The PDK used here is IHP SG13G2 with a modified .lib file: the timing, capacitance and power values were changed, while the .lef, .gds and wire RC files are unchanged. All results below are for the modified .lib, and differ from what the original PDK gives.

### src/rtl/game_over_check_pkg.sv
// Shared board/piece constants and types for the top-out checker.
package game_over_check_pkg;

  localparam int unsigned BOARD_ROWS = 23;
  localparam int unsigned PIECE_DIM  = 4;
  localparam int unsigned PIECE_BITS = PIECE_DIM * PIECE_DIM;
  localparam int unsigned POS_W      = 5;
  localparam int unsigned ROW_W      = 6;
  localparam int unsigned RIDX_W     = 2;

  // Bit 4*r+c is row r, column c; index 0 is row0/col0 (the literal's MSB).
  typedef logic [0:PIECE_BITS-1] piece_t;

endpackage

### src/rtl/game_over_check_if.sv
// Piece-check bus between placement logic (master) and the top-out checker (slave).
interface game_over_check_if;
  import game_over_check_pkg::*;

  logic                 check;
  logic                 clear;
  logic [POS_W-1:0]     pos_y;
  piece_t               float;
  logic                 overflow;
  logic                 game_over;

  modport master (
    output check, clear, pos_y, float,
    input  overflow, game_over
  );

  modport slave (
    input  check, clear, pos_y, float,
    output overflow, game_over
  );

endinterface

### src/rtl/game_over_check_row_check.sv
// One piece row: flags an occupied row whose board coordinate lies below the playfield.
module goc_row_check
  import game_over_check_pkg::*;
(
  input  logic [PIECE_DIM-1:0] row_bits,
  input  logic [POS_W-1:0]     pos_y,
  input  logic [RIDX_W-1:0]    row_idx,
  output logic                 row_out
);

  logic [ROW_W-1:0] y_row;

  // Widened so pos_y = 31 plus row 3 cannot wrap back onto the board.
  assign y_row   = ROW_W'(pos_y) + ROW_W'(row_idx);
  assign row_out = (|row_bits) && (y_row >= ROW_W'(BOARD_ROWS));

endmodule

### src/rtl/game_over_check.sv
// Top-out detector: combinational overflow plus registered game_over flag.
// Define GOC_STICKY_EN to make game_over latch until clear or reset.
module game_over_check
  import game_over_check_pkg::*;
(
  input  logic               clk,
  input  logic               rst_n,
  game_over_check_if.slave   bus
);

  logic [PIECE_DIM-1:0] row_out;
  logic                 go_next;
  logic                 go_q;

  for (genvar r = 0; r < PIECE_DIM; r++) begin : g_row
    goc_row_check u_row (
      .row_bits (bus.float[r*PIECE_DIM +: PIECE_DIM]),
      .pos_y    (bus.pos_y),
      .row_idx  (RIDX_W'(r)),
      .row_out  (row_out[r])
    );
  end

  assign bus.overflow = |row_out;

  // clear wins over check; otherwise hold.
  always_comb begin
    go_next = go_q;
    if (bus.clear) begin
      go_next = 1'b0;
    end else if (bus.check) begin
`ifdef GOC_STICKY_EN
      go_next = go_q | bus.overflow;
`else
      go_next = bus.overflow;
`endif
    end
  end

  always_ff @(posedge clk or negedge rst_n) begin
    if (!rst_n) go_q <= 1'b0;
    else        go_q <= go_next;
  end

  assign bus.game_over = go_q;

endmodule

### src/flat_wrapper.sv
// flat-port wrapper written by rule: the top's interface ports become plain ports
module game_over_check_flat import game_over_check_pkg::*;
  (clk, rst_n, bus_check, bus_clear, bus_pos_y, bus_float, bus_overflow, bus_game_over);
  game_over_check_if bus_i ();
  input  logic clk;
  input  logic rst_n;
  input wire logic [$bits(bus_i.check)-1:0] bus_check;
  input wire logic [$bits(bus_i.clear)-1:0] bus_clear;
  input wire logic [$bits(bus_i.pos_y)-1:0] bus_pos_y;
  input wire logic [$bits(bus_i.float)-1:0] bus_float;
  output wire logic [$bits(bus_i.overflow)-1:0] bus_overflow;
  output wire logic [$bits(bus_i.game_over)-1:0] bus_game_over;
  assign bus_i.check = bus_check;
  assign bus_i.clear = bus_clear;
  assign bus_i.pos_y = bus_pos_y;
  assign bus_i.float = bus_float;
  assign bus_overflow = bus_i.overflow;
  assign bus_game_over = bus_i.game_over;
  game_over_check u_core (.clk(clk), .rst_n(rst_n), .bus(bus_i));
endmodule
### config.mk
export PLATFORM = ihp-sg13g2
export DESIGN_NAME = game_over_check_flat
export DESIGN_NICKNAME = d
export VERILOG_FILES = /design/src/rtl/game_over_check_pkg.sv /design/src/rtl/game_over_check_if.sv /design/src/rtl/game_over_check_row_check.sv /design/src/rtl/game_over_check.sv /design/src/flat_wrapper.sv
export SDC_FILE = /design/constraint.sdc
export NUM_CORES = 1
export LEC_CHECK = 0
export BUFFER_PORTS_ARGS = -buffer_cell sg13g2_buf_1
export CAP_MARGIN = 30
export CORE_AREA = 20 20 83 86
export DETAILED_ROUTE_END_ITERATION = 16
export DIE_AREA = 0 0 103 106
export LIB_FILES = /design/modified/sg13g2_stdcell_typ_1p20V_25C.lib
export MAX_ROUTING_LAYER = Metal4
export PLACE_DENSITY_LB_ADDON = 0.25
export SETUP_SLACK_MARGIN = 0.05
export SLEW_MARGIN = 40
export SYNTH_ARGS = -nofsm -noshare
export SYNTH_HDL_FRONTEND = slang
export SYNTH_SLANG_ARGS = --single-unit
### constraint.sdc
create_clock -name clk -period 0.8 [get_ports clk]
set_input_delay 0.04 -clock clk [delete_from_list [all_inputs] [get_ports clk]]
set_output_delay 0.04 -clock clk [all_outputs]
set_load 0.02 [all_outputs]
### ihp-sg13g2_excerpts/config.mk
# Excerpt of ihp-sg13g2/config.mk
# A value set with ?= is a default, which the design's own settings replace.
export DONT_USE_CELLS += \
sg13g2_lgcp_1 \
sg13g2_sighold \
sg13g2_slgcp_1 \
sg13g2_dfrbp_2
export MIN_ROUTING_LAYER    ?= Metal2
export MAX_ROUTING_LAYER    ?= Metal5
### ihp-sg13g2_excerpts/tech.lef
# Excerpt of ihp-sg13g2/lef/sg13g2_tech.lef
LAYER Metal2
  TYPE ROUTING ;
  DIRECTION VERTICAL ;
  PITCH 0.48 ;
  WIDTH 0.20 ;
END Metal2
LAYER Metal3
  TYPE ROUTING ;
  DIRECTION HORIZONTAL ;
  PITCH 0.42 ;
  WIDTH 0.20 ;
END Metal3
LAYER Metal4
  TYPE ROUTING ;
  DIRECTION VERTICAL ;
  PITCH 0.48 ;
  WIDTH 0.20 ;
END Metal4
LAYER Metal5
  TYPE ROUTING ;
  DIRECTION HORIZONTAL ;
  PITCH 0.42 ;
  WIDTH 0.20 ;
END Metal5
# Excerpt of ihp-sg13g2/lef/sg13g2_stdcell.lef
SITE CoreSite
  CLASS CORE ;
  SIZE 0.48 BY 3.78 ;
END CoreSite
### ihp-sg13g2_excerpts/setRC.tcl
# Excerpt of ihp-sg13g2/setRC.tcl
# Resistance in kohm and capacitance in pF, per um of wire. Final timing uses extracted values instead.
set_layer_rc -layer Metal2 -resistance 2.53519E-03 -capacitance 1.69121E-04
set_layer_rc -layer Metal3 -resistance 1.54329E-03 -capacitance 1.82832E-04
set_layer_rc -layer Metal4 -resistance 6.31424E-04 -capacitance 1.66454E-04
set_layer_rc -layer Metal5 -resistance 6.84051E-04 -capacitance 8.57431E-05
set_wire_rc -signal -resistance 2.07259E-03 -capacitance 1.73072E-04
set_wire_rc -clock -resistance 2.48603E-03 -capacitance 1.44812E-04
### ihp-sg13g2_excerpts/modified/cells.lib
/* modified .lib (not the original values) */
/* An excerpt, not the whole library; the values are the modified ones that the flow read. Cells:
   for some kinds of gate, the type with the most total area after synthesis of run 1. It also
   covers part of the worst setup path after layout of run 1. Delay tables are given for some arcs
   of that path, cut to the rows and columns near its slews and loads. Where several tables fit an
   arc's edges, the slowest sets its delay; tables that set no delay on this path are left out. The
   other tables are samples, cut to their first index points. Everything else is left out. */
/* /design/modified/sg13g2_stdcell_typ_1p20V_25C.lib (modified) */
library (sg13g2_stdcell_typ_1p20V_25C) {
  delay_model : table_lookup;
  capacitive_load_unit (1,pf);
  leakage_power_unit : "1pW";
  time_unit : "1ns";
  voltage_unit : "1V";
  nom_voltage : 1.2;
  power_lut_template (POWER_7x7ds1) {
    variable_1 : input_transition_time;
    variable_2 : total_output_net_capacitance;
  }
  lu_table_template (TIMING_DELAY_7x7ds1) {
    variable_1 : input_net_transition;
    variable_2 : total_output_net_capacitance;
  }
  power_lut_template (passive_POWER_7x1ds1) {
    variable_1 : input_transition_time;
  }
  cell (sg13g2_a21oi_1) {
    area : 9.072;
    cell_leakage_power : 145.386;
    pin (Y) {
      direction : "output";
      function : "!((A1*A2)+B1)";
      max_capacitance : 0.3;
      timing () {
        related_pin : "B1";
        timing_sense : negative_unate;
        timing_type : combinational;
        when : "(A1 * !A2)";
        cell_rise (TIMING_DELAY_7x7ds1) {
          index_1 ("0.0186, 0.0966");
          index_2 ("0.001, 0.0234");
          values ( \
            "0.0460219, 0.184997", \
            "0.0743332, 0.221644" \
          );
        }
      }
    }
    pin (A1) {
      direction : "input";
      capacitance : 0.0036167;
    }
    pin (A2) {
      direction : "input";
      capacitance : 0.00365939;
    }
    pin (B1) {
      direction : "input";
      capacitance : 0.00345395;
    }
  }
  cell (sg13g2_a22oi_1) {
    area : 10.8486;
    pin (Y) {
      direction : "output";
      function : "!((A1*A2)+(B1*B2))";
      max_capacitance : 0.3;
      timing () {
        related_pin : "A2";
        timing_sense : negative_unate;
        timing_type : combinational;
        when : "(A1 * B1)";
        cell_rise (TIMING_DELAY_7x7ds1) {
          index_1 ("0.0186, 0.0966");
          index_2 ("0.001, 0.0234");
          values ( \
            "0.0638471, 0.199857", \
            "0.0950947, 0.234989" \
          );
        }
      }
    }
    pin (A1) {
      direction : "input";
      capacitance : 0.00372433;
    }
    pin (A2) {
      direction : "input";
      capacitance : 0.00371483;
    }
    pin (B1) {
      direction : "input";
      capacitance : 0.00364544;
    }
    pin (B2) {
      direction : "input";
      capacitance : 0.00361847;
    }
  }
  cell (sg13g2_buf_1) {
    area : 7.2576;
    pin (X) {
      direction : "output";
      function : "A";
      max_capacitance : 0.3;
      timing () {
        related_pin : "A";
        timing_sense : positive_unate;
        timing_type : combinational;
        cell_fall (TIMING_DELAY_7x7ds1) {
          index_1 ("0.0186, 0.0966");
          index_2 ("0.001, 0.0234");
          values ( \
            "0.0590221, 0.120838", \
            "0.0957391, 0.159192" \
          );
        }
      }
    }
    pin (A) {
      direction : "input";
      capacitance : 0.00224076;
    }
  }
  cell (sg13g2_dfrbpq_1) {
    area : 48.9888;
    cell_leakage_power : 750.459;
    pin (Q) {
      direction : "output";
      function : "IQ";
      max_capacitance : 0.3;
      timing () {
        related_pin : "CLK";
        timing_sense : non_unate;
        timing_type : rising_edge;
        cell_rise (TIMING_DELAY_7x7ds1) {
          index_1 ("0.0186, 0.0966, 0.174");
          index_2 ("0.001, 0.0234, 0.039");
          values ( \
            "0.101603, 0.144011, 0.172167", \
            "0.126024, 0.168806, 0.197037", \
            "0.142709, 0.185413, 0.213636" \
          );
        }
      }
    }
    pin (CLK) {
      direction : "input";
      capacitance : 0.00354519;
      internal_power () {
        rise_power (passive_POWER_7x1ds1) {
          index_1 ("0.0186, 0.0966, 0.174");
          values ( \
            "0.0107154, 0.0103407, 0.0103663" \
          );
        }
      }
    }
    pin (D) {
      direction : "input";
      capacitance : 0.00181711;
    }
    pin (RESET_B) {
      direction : "input";
      capacitance : 0.00651092;
    }
    ff (IQ,IQN) {
      clear : "RESET_B'";
      clocked_on : "CLK";
      next_state : "D";
    }
  }
  cell (sg13g2_inv_1) {
    area : 5.4432;
    cell_leakage_power : 49.1425;
    pin (Y) {
      direction : "output";
      function : "!(A)";
      max_capacitance : 0.3;
      timing () {
        related_pin : "A";
        timing_sense : negative_unate;
        timing_type : combinational;
        cell_fall (TIMING_DELAY_7x7ds1) {
          index_1 ("0.0966, 0.174");
          index_2 ("0.001, 0.0234");
          values ( \
            "0.040081, 0.119028", \
            "0.0509109, 0.153414" \
          );
        }
      }
    }
    pin (A) {
      direction : "input";
      capacitance : 0.00430117;
    }
  }
  cell (sg13g2_nor2b_1) {
    area : 9.072;
    pin (Y) {
      direction : "output";
      function : "!(A+!B_N)";
      max_capacitance : 0.3;
      timing () {
        related_pin : "A";
        timing_sense : negative_unate;
        timing_type : combinational;
        cell_fall (TIMING_DELAY_7x7ds1) {
          index_1 ("0.0186, 0.0966, 0.174");
          index_2 ("0.001, 0.0234, 0.039");
          values ( \
            "0.016836, 0.0567586, 0.0833225", \
            "0.033171, 0.0922368, 0.121108", \
            "0.0419506, 0.118696, 0.152593" \
          );
        }
      }
    }
    pin (A) {
      direction : "input";
      capacitance : 0.00423905;
    }
    pin (B_N) {
      direction : "input";
      capacitance : 0.0032856;
    }
  }
  cell (sg13g2_nor4_2) {
    area : 21.7728;
    cell_leakage_power : 147.656;
    pin (Y) {
      direction : "output";
      function : "!(A+B+C+D)";
      max_capacitance : 0.6;
      internal_power () {
        related_pin : "D";
        rise_power (POWER_7x7ds1) {
          index_1 ("0.0186, 0.0966, 0.174");
          index_2 ("0.001, 0.0468, 0.078");
          values ( \
            "0.00627085, 0.00681797, 0.00680466", \
            "0.00599869, 0.00640993, 0.00647765", \
            "0.00622539, 0.0062911, 0.00635158" \
          );
        }
      }
    }
    pin (A) {
      direction : "input";
      capacitance : 0.00835038;
    }
    pin (B) {
      direction : "input";
      capacitance : 0.00828988;
    }
    pin (C) {
      direction : "input";
      capacitance : 0.00822449;
    }
    pin (D) {
      direction : "input";
      capacitance : 0.00802426;
    }
  }
  cell (sg13g2_o21ai_1) {
    area : 9.072;
    cell_leakage_power : 120.308;
    pin (Y) {
      direction : "output";
      function : "!((A1+A2)*B1)";
      max_capacitance : 0.3;
      timing () {
        related_pin : "A1";
        timing_sense : negative_unate;
        timing_type : combinational;
        cell_rise (TIMING_DELAY_7x7ds1) {
          index_1 ("0.0186, 0.0966");
          index_2 ("0.001, 0.0234");
          values ( \
            "0.0441154, 0.147594", \
            "0.0629299, 0.168981" \
          );
        }
      }
      internal_power () {
        related_pin : "B1";
        rise_power (POWER_7x7ds1) {
          index_1 ("0.0186, 0.0966");
          index_2 ("0.001, 0.0234");
          values ( \
            "0.00201958, 0.00263202", \
            "0.00183669, 0.00235055" \
          );
        }
      }
    }
    pin (A1) {
      direction : "input";
      capacitance : 0.00424815;
    }
    pin (A2) {
      direction : "input";
      capacitance : 0.00420916;
    }
    pin (B1) {
      direction : "input";
      capacitance : 0.00404413;
    }
  }
}
(results with the modified .lib)
Use of the excerpt's cells after synthesis of run 1

Instances and area:

| cell            | count | total area (um^2) |
|---|---|---|
| nor4_2          | 4     | 87.1 |
| dfrbpq_1        | 1     | 49.0 |
| o21ai_1         | 4     | 36.3 |
| a21oi_1         | 2     | 18.1 |
| inv_1           | 3     | 16.3 |
| a22oi_1         | 1     | 10.8 |
| nor2b_1         | 1     | 9.1 |
| other types (2) | 2     | 23.6 |
| all cells       | 18    | 250.3 |

Slew, load and delay along the final worst setup path of run 1

With extracted wires. A load is pins plus wire; the timer also models wire resistance, so a delay can differ from the table's value at that load.

Kind: input to output
Arrival at the input port: 0.0400 ns

Arcs:

| cell    | pins  | transitions | input wire delay (ns) | input slew (ns) | fanout | load capacitance (pF) | arc delay (ns) |
|---|---|---|---|---|---|---|---|
| buf_1   | A->X  | fall->fall  | 0.0000                | 0.0001          | 4      | 0.0230                | 0.1104 |
| a21oi_1 | B1->Y | fall->rise  | 0.0001                | 0.0871          | 1      | 0.0054                | 0.0994 |
| nor2b_1 | A->Y  | rise->fall  | 0.0000                | 0.0821          | 1      | 0.0052                | 0.0405 |
| a22oi_1 | A2->Y | fall->rise  | 0.0000                | 0.0265          | 2      | 0.0116                | 0.1318 |
| inv_1   | A->Y  | rise->fall  | 0.0002                | 0.1379          | 1      | 0.0026                | 0.0525 |
| buf_1   | A->X  | fall->fall  | 0.0000                | 0.0357          | 1      | 0.0230                | 0.1280 |

Arrival: 0.6034 ns
Required time: 0.7600 ns
Slack: 0.1566 ns

(results with the modified .lib)
==> summary.txt, run 1 <==
Status
  • Status: complete, no violations

Clocking
  • Post-CTS Resized: 0
  • Count of hold-fix buffers inserted at cts: 0
  • Clock Latency Late Sink: 0 ps
  • Setup Buffers After CTS: 0
  • CTS clk-pin slew, worst paths: 0 ps

Detailed routing
  • Via Count: 190
  • Vias per std cell: 4.32
  • DR WL Metal3: 621 µm
  • DRT Metal2 WL: 536 µm
  • ANT nets after route: 0
  • First-pass DRT Iterations: 2
  • DRT iter0 DRCs: 11
  • Metal4 Wirelength: 0 µm
  • Post-DR wirelength/cell: 26.3 µm
  • Top Layer Used: Metal3
  • DRC: 0
  • Routed WL: 1.16 mm

Power
  • Leakage: 278 nW
  • Power Density: 315 mW/mm²
  • Seq group: 0.0000713 W
  • Internal power: 0.000101 W
  • Switching pwr: 0.0000375 W
  • Peak supply drop: 333 µV
  • Flop pwr share: 51.5%
  • Switch share: 27.1%
  • Combinational logic power: 0.0000668 W
  • Top pwr grp: registers
  • Comb power frac: 48.3%

Layout
  • Layout cell share with drive strength beyond 1: 11.4%
  • Nets: 71
  • Synth-to-layout area growth: 75.4%
  • Fill count: 303
  • Largest register FFs: 1
  • Ant diodes: 0

Worst setup path
  • Crit Reg-Reg Endpoint: u_core.bus.game_over
  • Critical path launch point: bus_pos_y[3]
  • Crit Path Class: input port to output port
  • R2R cell count: 2
  • Critical Path End: bus_overflow
  • Worst r2r src: u_core.bus.game_over
  • WP data arrival: 600 ps
  • CP required: 760 ps
  • CP Launch Type: input port
  • Reg2Reg Setup Slack: 490 ps
  • Crit path max fanout: 4
  • CP endpoint kind: output port

Floorplan
  • Core area: 0.00377 mm²
  • Rows: 16
  • Initial Util: 6.63%
  • IO Pins: 27
  • Die ar.: 0.0109 mm²
  • Die width: 103 µm
  • Die H: 106 µm
  • TAP cells: 0

Global route
  • Initial antenna violation count: 0
  • Largest net degree at the start of global routing: 5
  • First-pass GRT wire length: 1.66 mm
  • GR Overflow Total: 0
  • Number of global-route vias before repair: 240
  • Gr usage total: 2.00%

Timing
  • Hold Fails Final Rpt: 0
  • Post-route setup TNS: 0 ps
  • Setup repair after global routing missed its margin: false
  • Crit path time final: 643 ps
  • Max-fanout violation count: 0
  • Max_slew headroom: 94.5%
  • Final Setup Violations: 0
  • Final worst path period share: 80.4%
  • Worst-Margin Slew: 138 ps
  • Final count of pins violating max slew: 0
  • Achievable clock frequency: 1.55 GHz
  • Layout Skew: 0 ps
  • Worst hold slack: 180 ps

Synthesis
  • Mapped Area: 250 µm²
  • Yosys cell types: 9
  • Syn nets: 43
  • Avg Synthesized Cell Area: 13.9 µm²
  • Seq cells post-synth: 1
  • Mapped Cells: 18
  • Yosys warns: 1
  • Sequential area share after synthesis: 19.6%

Placed design
  • PortBufs: 26
  • RD Place Congestion: 0.716

Worst hold path
  • Hold Path Class: input port to asynchronous set/reset pin

Flow run
  • Number of max-cap violations: 0
worst max-delay path, stage by stage:
cell,delay (ps)
buf_1,110
a21oi_1,100
nor2b_1,40
a22oi_1,130
inv_1,50
buf_1,130
kinds of logic (layout without fill, tap and decap cells):
family          Yosys count  after routing  synth area share (%)
compound gates            7              7                  26.1
simple gates              7              7                  47.8
buf+inv                   3             29                  6.52
flops                     1              1                  19.6
per-layer routing:
metal / vias up / global-route usage, %
Metal1: 121 / -
Metal2: 69 / 3.22
Metal3: 0 / 2.57
Metal4: 0 / 0
Metal5: - / -
power groups by stage:
stage | Combinational, W | Clock, W | Sequential, W
after floorplan | 0.0000163 | 0 | 0.0000735
after global placement | 0.0000674 | 0 | 0.0000713
after detailed placement | 0.0000682 | 0 | 0.0000714
after CTS | 0.0000684 | 0 | 0.0000714
after global routing | 0.0000746 | 0 | 0.0000717
how the worst min path moves through the flow:
stage	to	slack, ps
floorplan	u_core.bus.game_over	100
global route	u_core.bus.game_over	190
detailed placement	u_core.bus.game_over	180
finish	u_core.bus.game_over	180
CTS	u_core.bus.game_over	180
global placement	u_core.bus.game_over	180
stage by stage:
| step | instance area, µm² | total power, W | setup WS, ps | util (%) | instances |
|---|---|---|---|---|---|
| 2_1_floorplan | 250 | 0.0000898 | 345 | - | 18 |
| 3_3_place_gp | 439 | 0.000139 | 128 | 11.6 | 44 |
| 3_5_place_dp | 439 | 0.000140 | 127 | 11.6 | 44 |
| 4_1_cts | 439 | 0.000140 | 130 | 11.6 | 44 |
| 5_1_grt | 439 | 0.000146 | 59.4 | 11.6 | 44 |
| 6_report | 439 | 0.000138 | 157 | 11.6 | 44 |
synthesized netlist by cell type:
library cell	number	share of area [%]
a21oi_1	2	7.2
a22oi_1	1	4.3
dfrbpq_1	1	20
inv_1	3	6.5
nor2_1	1	2.9
nor2b_1	1	3.6
nor3_2	1	6.5
nor4_2	4	35
o21ai_1	4	14
layout by cell type, fill, tap and decap left out, drive strengths merged:
cell type / count
a22oi: 1
nor3: 1
inv: 3
buf: 26
dfrbpq: 1
nor2: 1
a21oi: 2
o21ai: 4
nor2b: 1
nor4: 4
cell type report:
cell class / instances / area [µm²] / area share [%]
repair buffers: 26 / 189 / 43.0
multi-input cells: 14 / 185 / 42.1
flip-flops and latches: 1 / 49.0 / 11.2
inverters: 3 / 16.3 / 3.72
Note: power is estimated with default switching activity, not from simulation.
==> run 2, diff against run 1 <==
--- a/config.mk
+++ b/config.mk
@@ -5,6 +5,7 @@
 export SDC_FILE = /design/constraint.sdc
 export NUM_CORES = 1
 export LEC_CHECK = 0
+export ABC_AREA = 1
 export BUFFER_PORTS_ARGS = -buffer_cell sg13g2_buf_1
 export CAP_MARGIN = 30
 export CORE_AREA = 20 20 83 86
(results with the modified .lib)
==> summary.txt, run 2 <==
Floorplan
  • Rows: 16 (unchanged)
  • TAP cells: 0 (unchanged)
  • Initial Util: 9.13% (+2.5 points)
  • Die ar.: 0.0109 mm² (unchanged)
  • Die H: 106 µm (unchanged)
  • IO Pins: 27 (unchanged)
  • Die width: 103 µm (unchanged)
  • Core area: 0.00377 mm² (unchanged)

Power
  • Flop pwr share: 46.4% (-5.1 points)
  • Leakage: 271 nW (-2.6%)
  • Seq group: 0.0000708 W (-0.7%)
  • Internal power: 0.000105 W (+4.7%)
  • Top pwr grp: combinational cells
  • Power Total: 0.000153 W (+10%)
  • Combinational logic power: 0.0000815 W (+22%)
  • Peak supply drop: 1710 µV (+410%)
  • Switch share: 30.7% (+3.6 points)
  • Switching pwr: 0.0000469 W (+25%)
  • Power Density: 286 mW/mm² (-9.3%)
  • Comb power frac: 53.4% (+5.1 points)

Clocking
  • Post-CTS Resized: 0 (unchanged)
  • Count of hold-fix buffers inserted at cts: 0 (unchanged)
  • Setup Buffers After CTS: 0 (unchanged)
  • Clock Latency Late Sink: 0 ps (unchanged)
  • CTS clk-pin slew, worst paths: 0 ps (unchanged)

Timing
  • Max_slew headroom: 95.3% (+0.80 points)
  • Max-fanout violation count: 0 (unchanged)
  • Final worst path period share: 75.1% (-5.3 points)
  • Layout Skew: 0 ps (unchanged)
  • Worst-Margin Slew: 118 ps (-20.0 ps)
  • Achievable clock frequency: 1.66 GHz (+7.0%)
  • Worst hold slack: 179 ps (-1.71 ps)
  • Setup repair after global routing missed its margin: false
  • Final count of pins violating max slew: 0 (unchanged)
  • Crit path time final: 601 ps (-42.2 ps)
  • Post-route setup TNS: 0 ps (unchanged)
  • Hold Fails Final Rpt: 0 (unchanged)
  • Final Setup Violations: 0 (unchanged)

Layout
  • Final std cells w/o fill: 60 (+36%)
  • Design area: 533 µm² (+21%)
  • Most frequent cells in the layout: buf_1, nand2_2, nor2_2
  • Synth-to-layout area growth: 54.7%
  • Layout cell share with drive strength beyond 1: 28.3% (+17 points)
  • Nets: 87 (+23%)
  • Largest register FFs: 1 (unchanged)
  • Commonest non-fill, non-tap cell in the layout: buf_1
  • Ant diodes: 0 (unchanged)

Detailed routing
  • ANT nets after route: 0 (unchanged)
  • Via Count: 239 (+26%)
  • DRT iter0 DRCs: 13 (+2)
  • Routed WL: 1.19 mm (+2.8%)
  • Vias per std cell: 3.98 (-7.8%)
  • First-pass DRT Iterations: 2 (unchanged)
  • DRC: 0 (unchanged)
  • Post-DR wirelength/cell: 19.9 µm (-25%)

Worst hold path
  • Hold Path Class: input port to asynchronous set/reset pin

Global route
  • Most used routing layer: Metal2
  • Gr usage total: 2.26% (+0.26 points)
  • GR Metal4 Demand/Resource: 0% (unchanged)
  • Initial antenna violation count: 0 (unchanged)
  • Metal3 Track Usage GR: 2.57% (unchanged)
  • Largest net degree at the start of global routing: 3 (-2)
  • GR Overflow Total: 0 (unchanged)
  • Metal2 Track Usage GR: 4.09% (+0.87 points)
  • Number of global-route vias before repair: 294 (+23%)
  • First-pass GRT wire length: 1.96 mm (+18%)

Worst setup path
  • Crit path cell chain: buf_1 -> nor2_2 -> nand2b_1 -> nand2_1 -> nand2_2 -> nand2_2 -> nand2_2 -> inv_1 -> buf_1
  • Crit path max fanout: 2 (-2)
  • CP required: 760 ps (about the same)
  • Crit Path Class: input port to output port
  • CP Launch Type: input port
  • Crit-path most repeated cell: nand2_2
  • CP endpoint kind: output port
  • Critical path's slowest cell: buf_1
  • WP data arrival: 560 ps (-40 ps)
  • Max incr delay on CP: 120 ps (about the same)

Placed design
  • Dpl cells: 60 (+36%)
  • RD Place Congestion: 0.670 (-6.5%)
  • DP HPWL: 1.15 mm
  • PortBufs: 26 (unchanged)
  • Cell Area, Placed: 533 µm² (+21%)

Synthesis
  • Dominant synthesized flop cell: dfrbpq_1
  • Yosys top cell area share: 28.4% (-6.4 points)
  • Top-count cell post-synth: nand2_2
  • Mapped Cells: 34 (+16)
  • Mapped Area: 345 µm² (+38%)
  • Yosys cell types: 10 (+1)
  • Post-synth top cells: nand2_2, nor2_2, nor2_1
  • Sequential area share after synthesis: 14.2% (-5.4 points)
  • Area leader, netlist: nand2_2
  • Largest cells by area after synthesis: nand2_2, nor2_2, dfrbpq_1
  • Seq cells post-synth: 1 (unchanged)
  • Avg Synthesized Cell Area: 10.1 µm² (-27%)
  • Yosys warns: 1 (unchanged)
  • Syn nets: 59 (+37%)

Status
  • Status: complete, no violations

Flow run
  • Number of max-cap violations: 0 (unchanged)
-- run 2: cell types whose count changed after synthesis, sizes merged --
cell    previous run  this run
nor2               1        11
nor4               4         0
nor3               1         0
and2               0         2
inv                3         5
o21ai              4         1
nand2b             0         1
nand2              0        13
a21oi              2         0
a22oi              1         0
nor2b              1         0
-- run 2: kinds of logic after synthesis --
family / Yosys count / synth area share [%]
compound gates: 1 / 2.63
buf+inv: 5 / 8.95
flops: 1 / 14.2
simple gates: 27 / 74.2
-- run 2: worst max-delay path: cells and delay by family --
family	cells	cell delay [ps]
and+or+nand+nor	6	280
buffers and inverters	3	240
-- run 2: area by class of cell --
class	instances	area, µm²
Sequential cell	1	49.0
Inverter	5	30.8
Timing Repair Buffer	26	189
Fill cell	300	3240
Multi-Input combinational cell	28	265
-- run 2: power groups by stage --
stage | registers [W] | logic (W) | clock network [W]
after floorplan | 0.0000728 | 0.0000349 | 0
after global placement | 0.0000707 | 0.0000809 | 0
after detailed placement | 0.0000708 | 0.0000825 | 0
after CTS | 0.0000708 | 0.0000828 | 0
after global routing | 0.0000711 | 0.0000928 | 0
-- run 2: path summary, 6_finish.rpt --
kind	startpoint	endpoint	slack, ps	depth (start not counted)
min reg2reg	u_core.bus.game_over	u_core.bus.game_over	280	4
min	rst_n	u_core.bus.game_over	180	1
max in group asynchronous	rst_n	u_core.bus.game_over	610	1
min in group clk	bus_clear	u_core.bus.game_over	230	4
max	bus_pos_y[3]	bus_overflow	200	9
max reg2reg	u_core.bus.game_over	u_core.bus.game_over	460	4
-- run 2: stage by stage --
stage | utilization (%) | setup slack, ps
floorplan | - | 340
global placement | 14.1 | 182
detailed placement | 14.1 | 178
CTS | 14.1 | 177
global route | 14.1 | 127
finish | 14.1 | 199
-- run 2: per-layer routing --
layer / vias to the layer above / routed length [µm]
Metal2: 88 / 616
Metal3: 0 / 575
Metal5: - / 0
Metal4: 0 / 0
Metal1: 151 / -
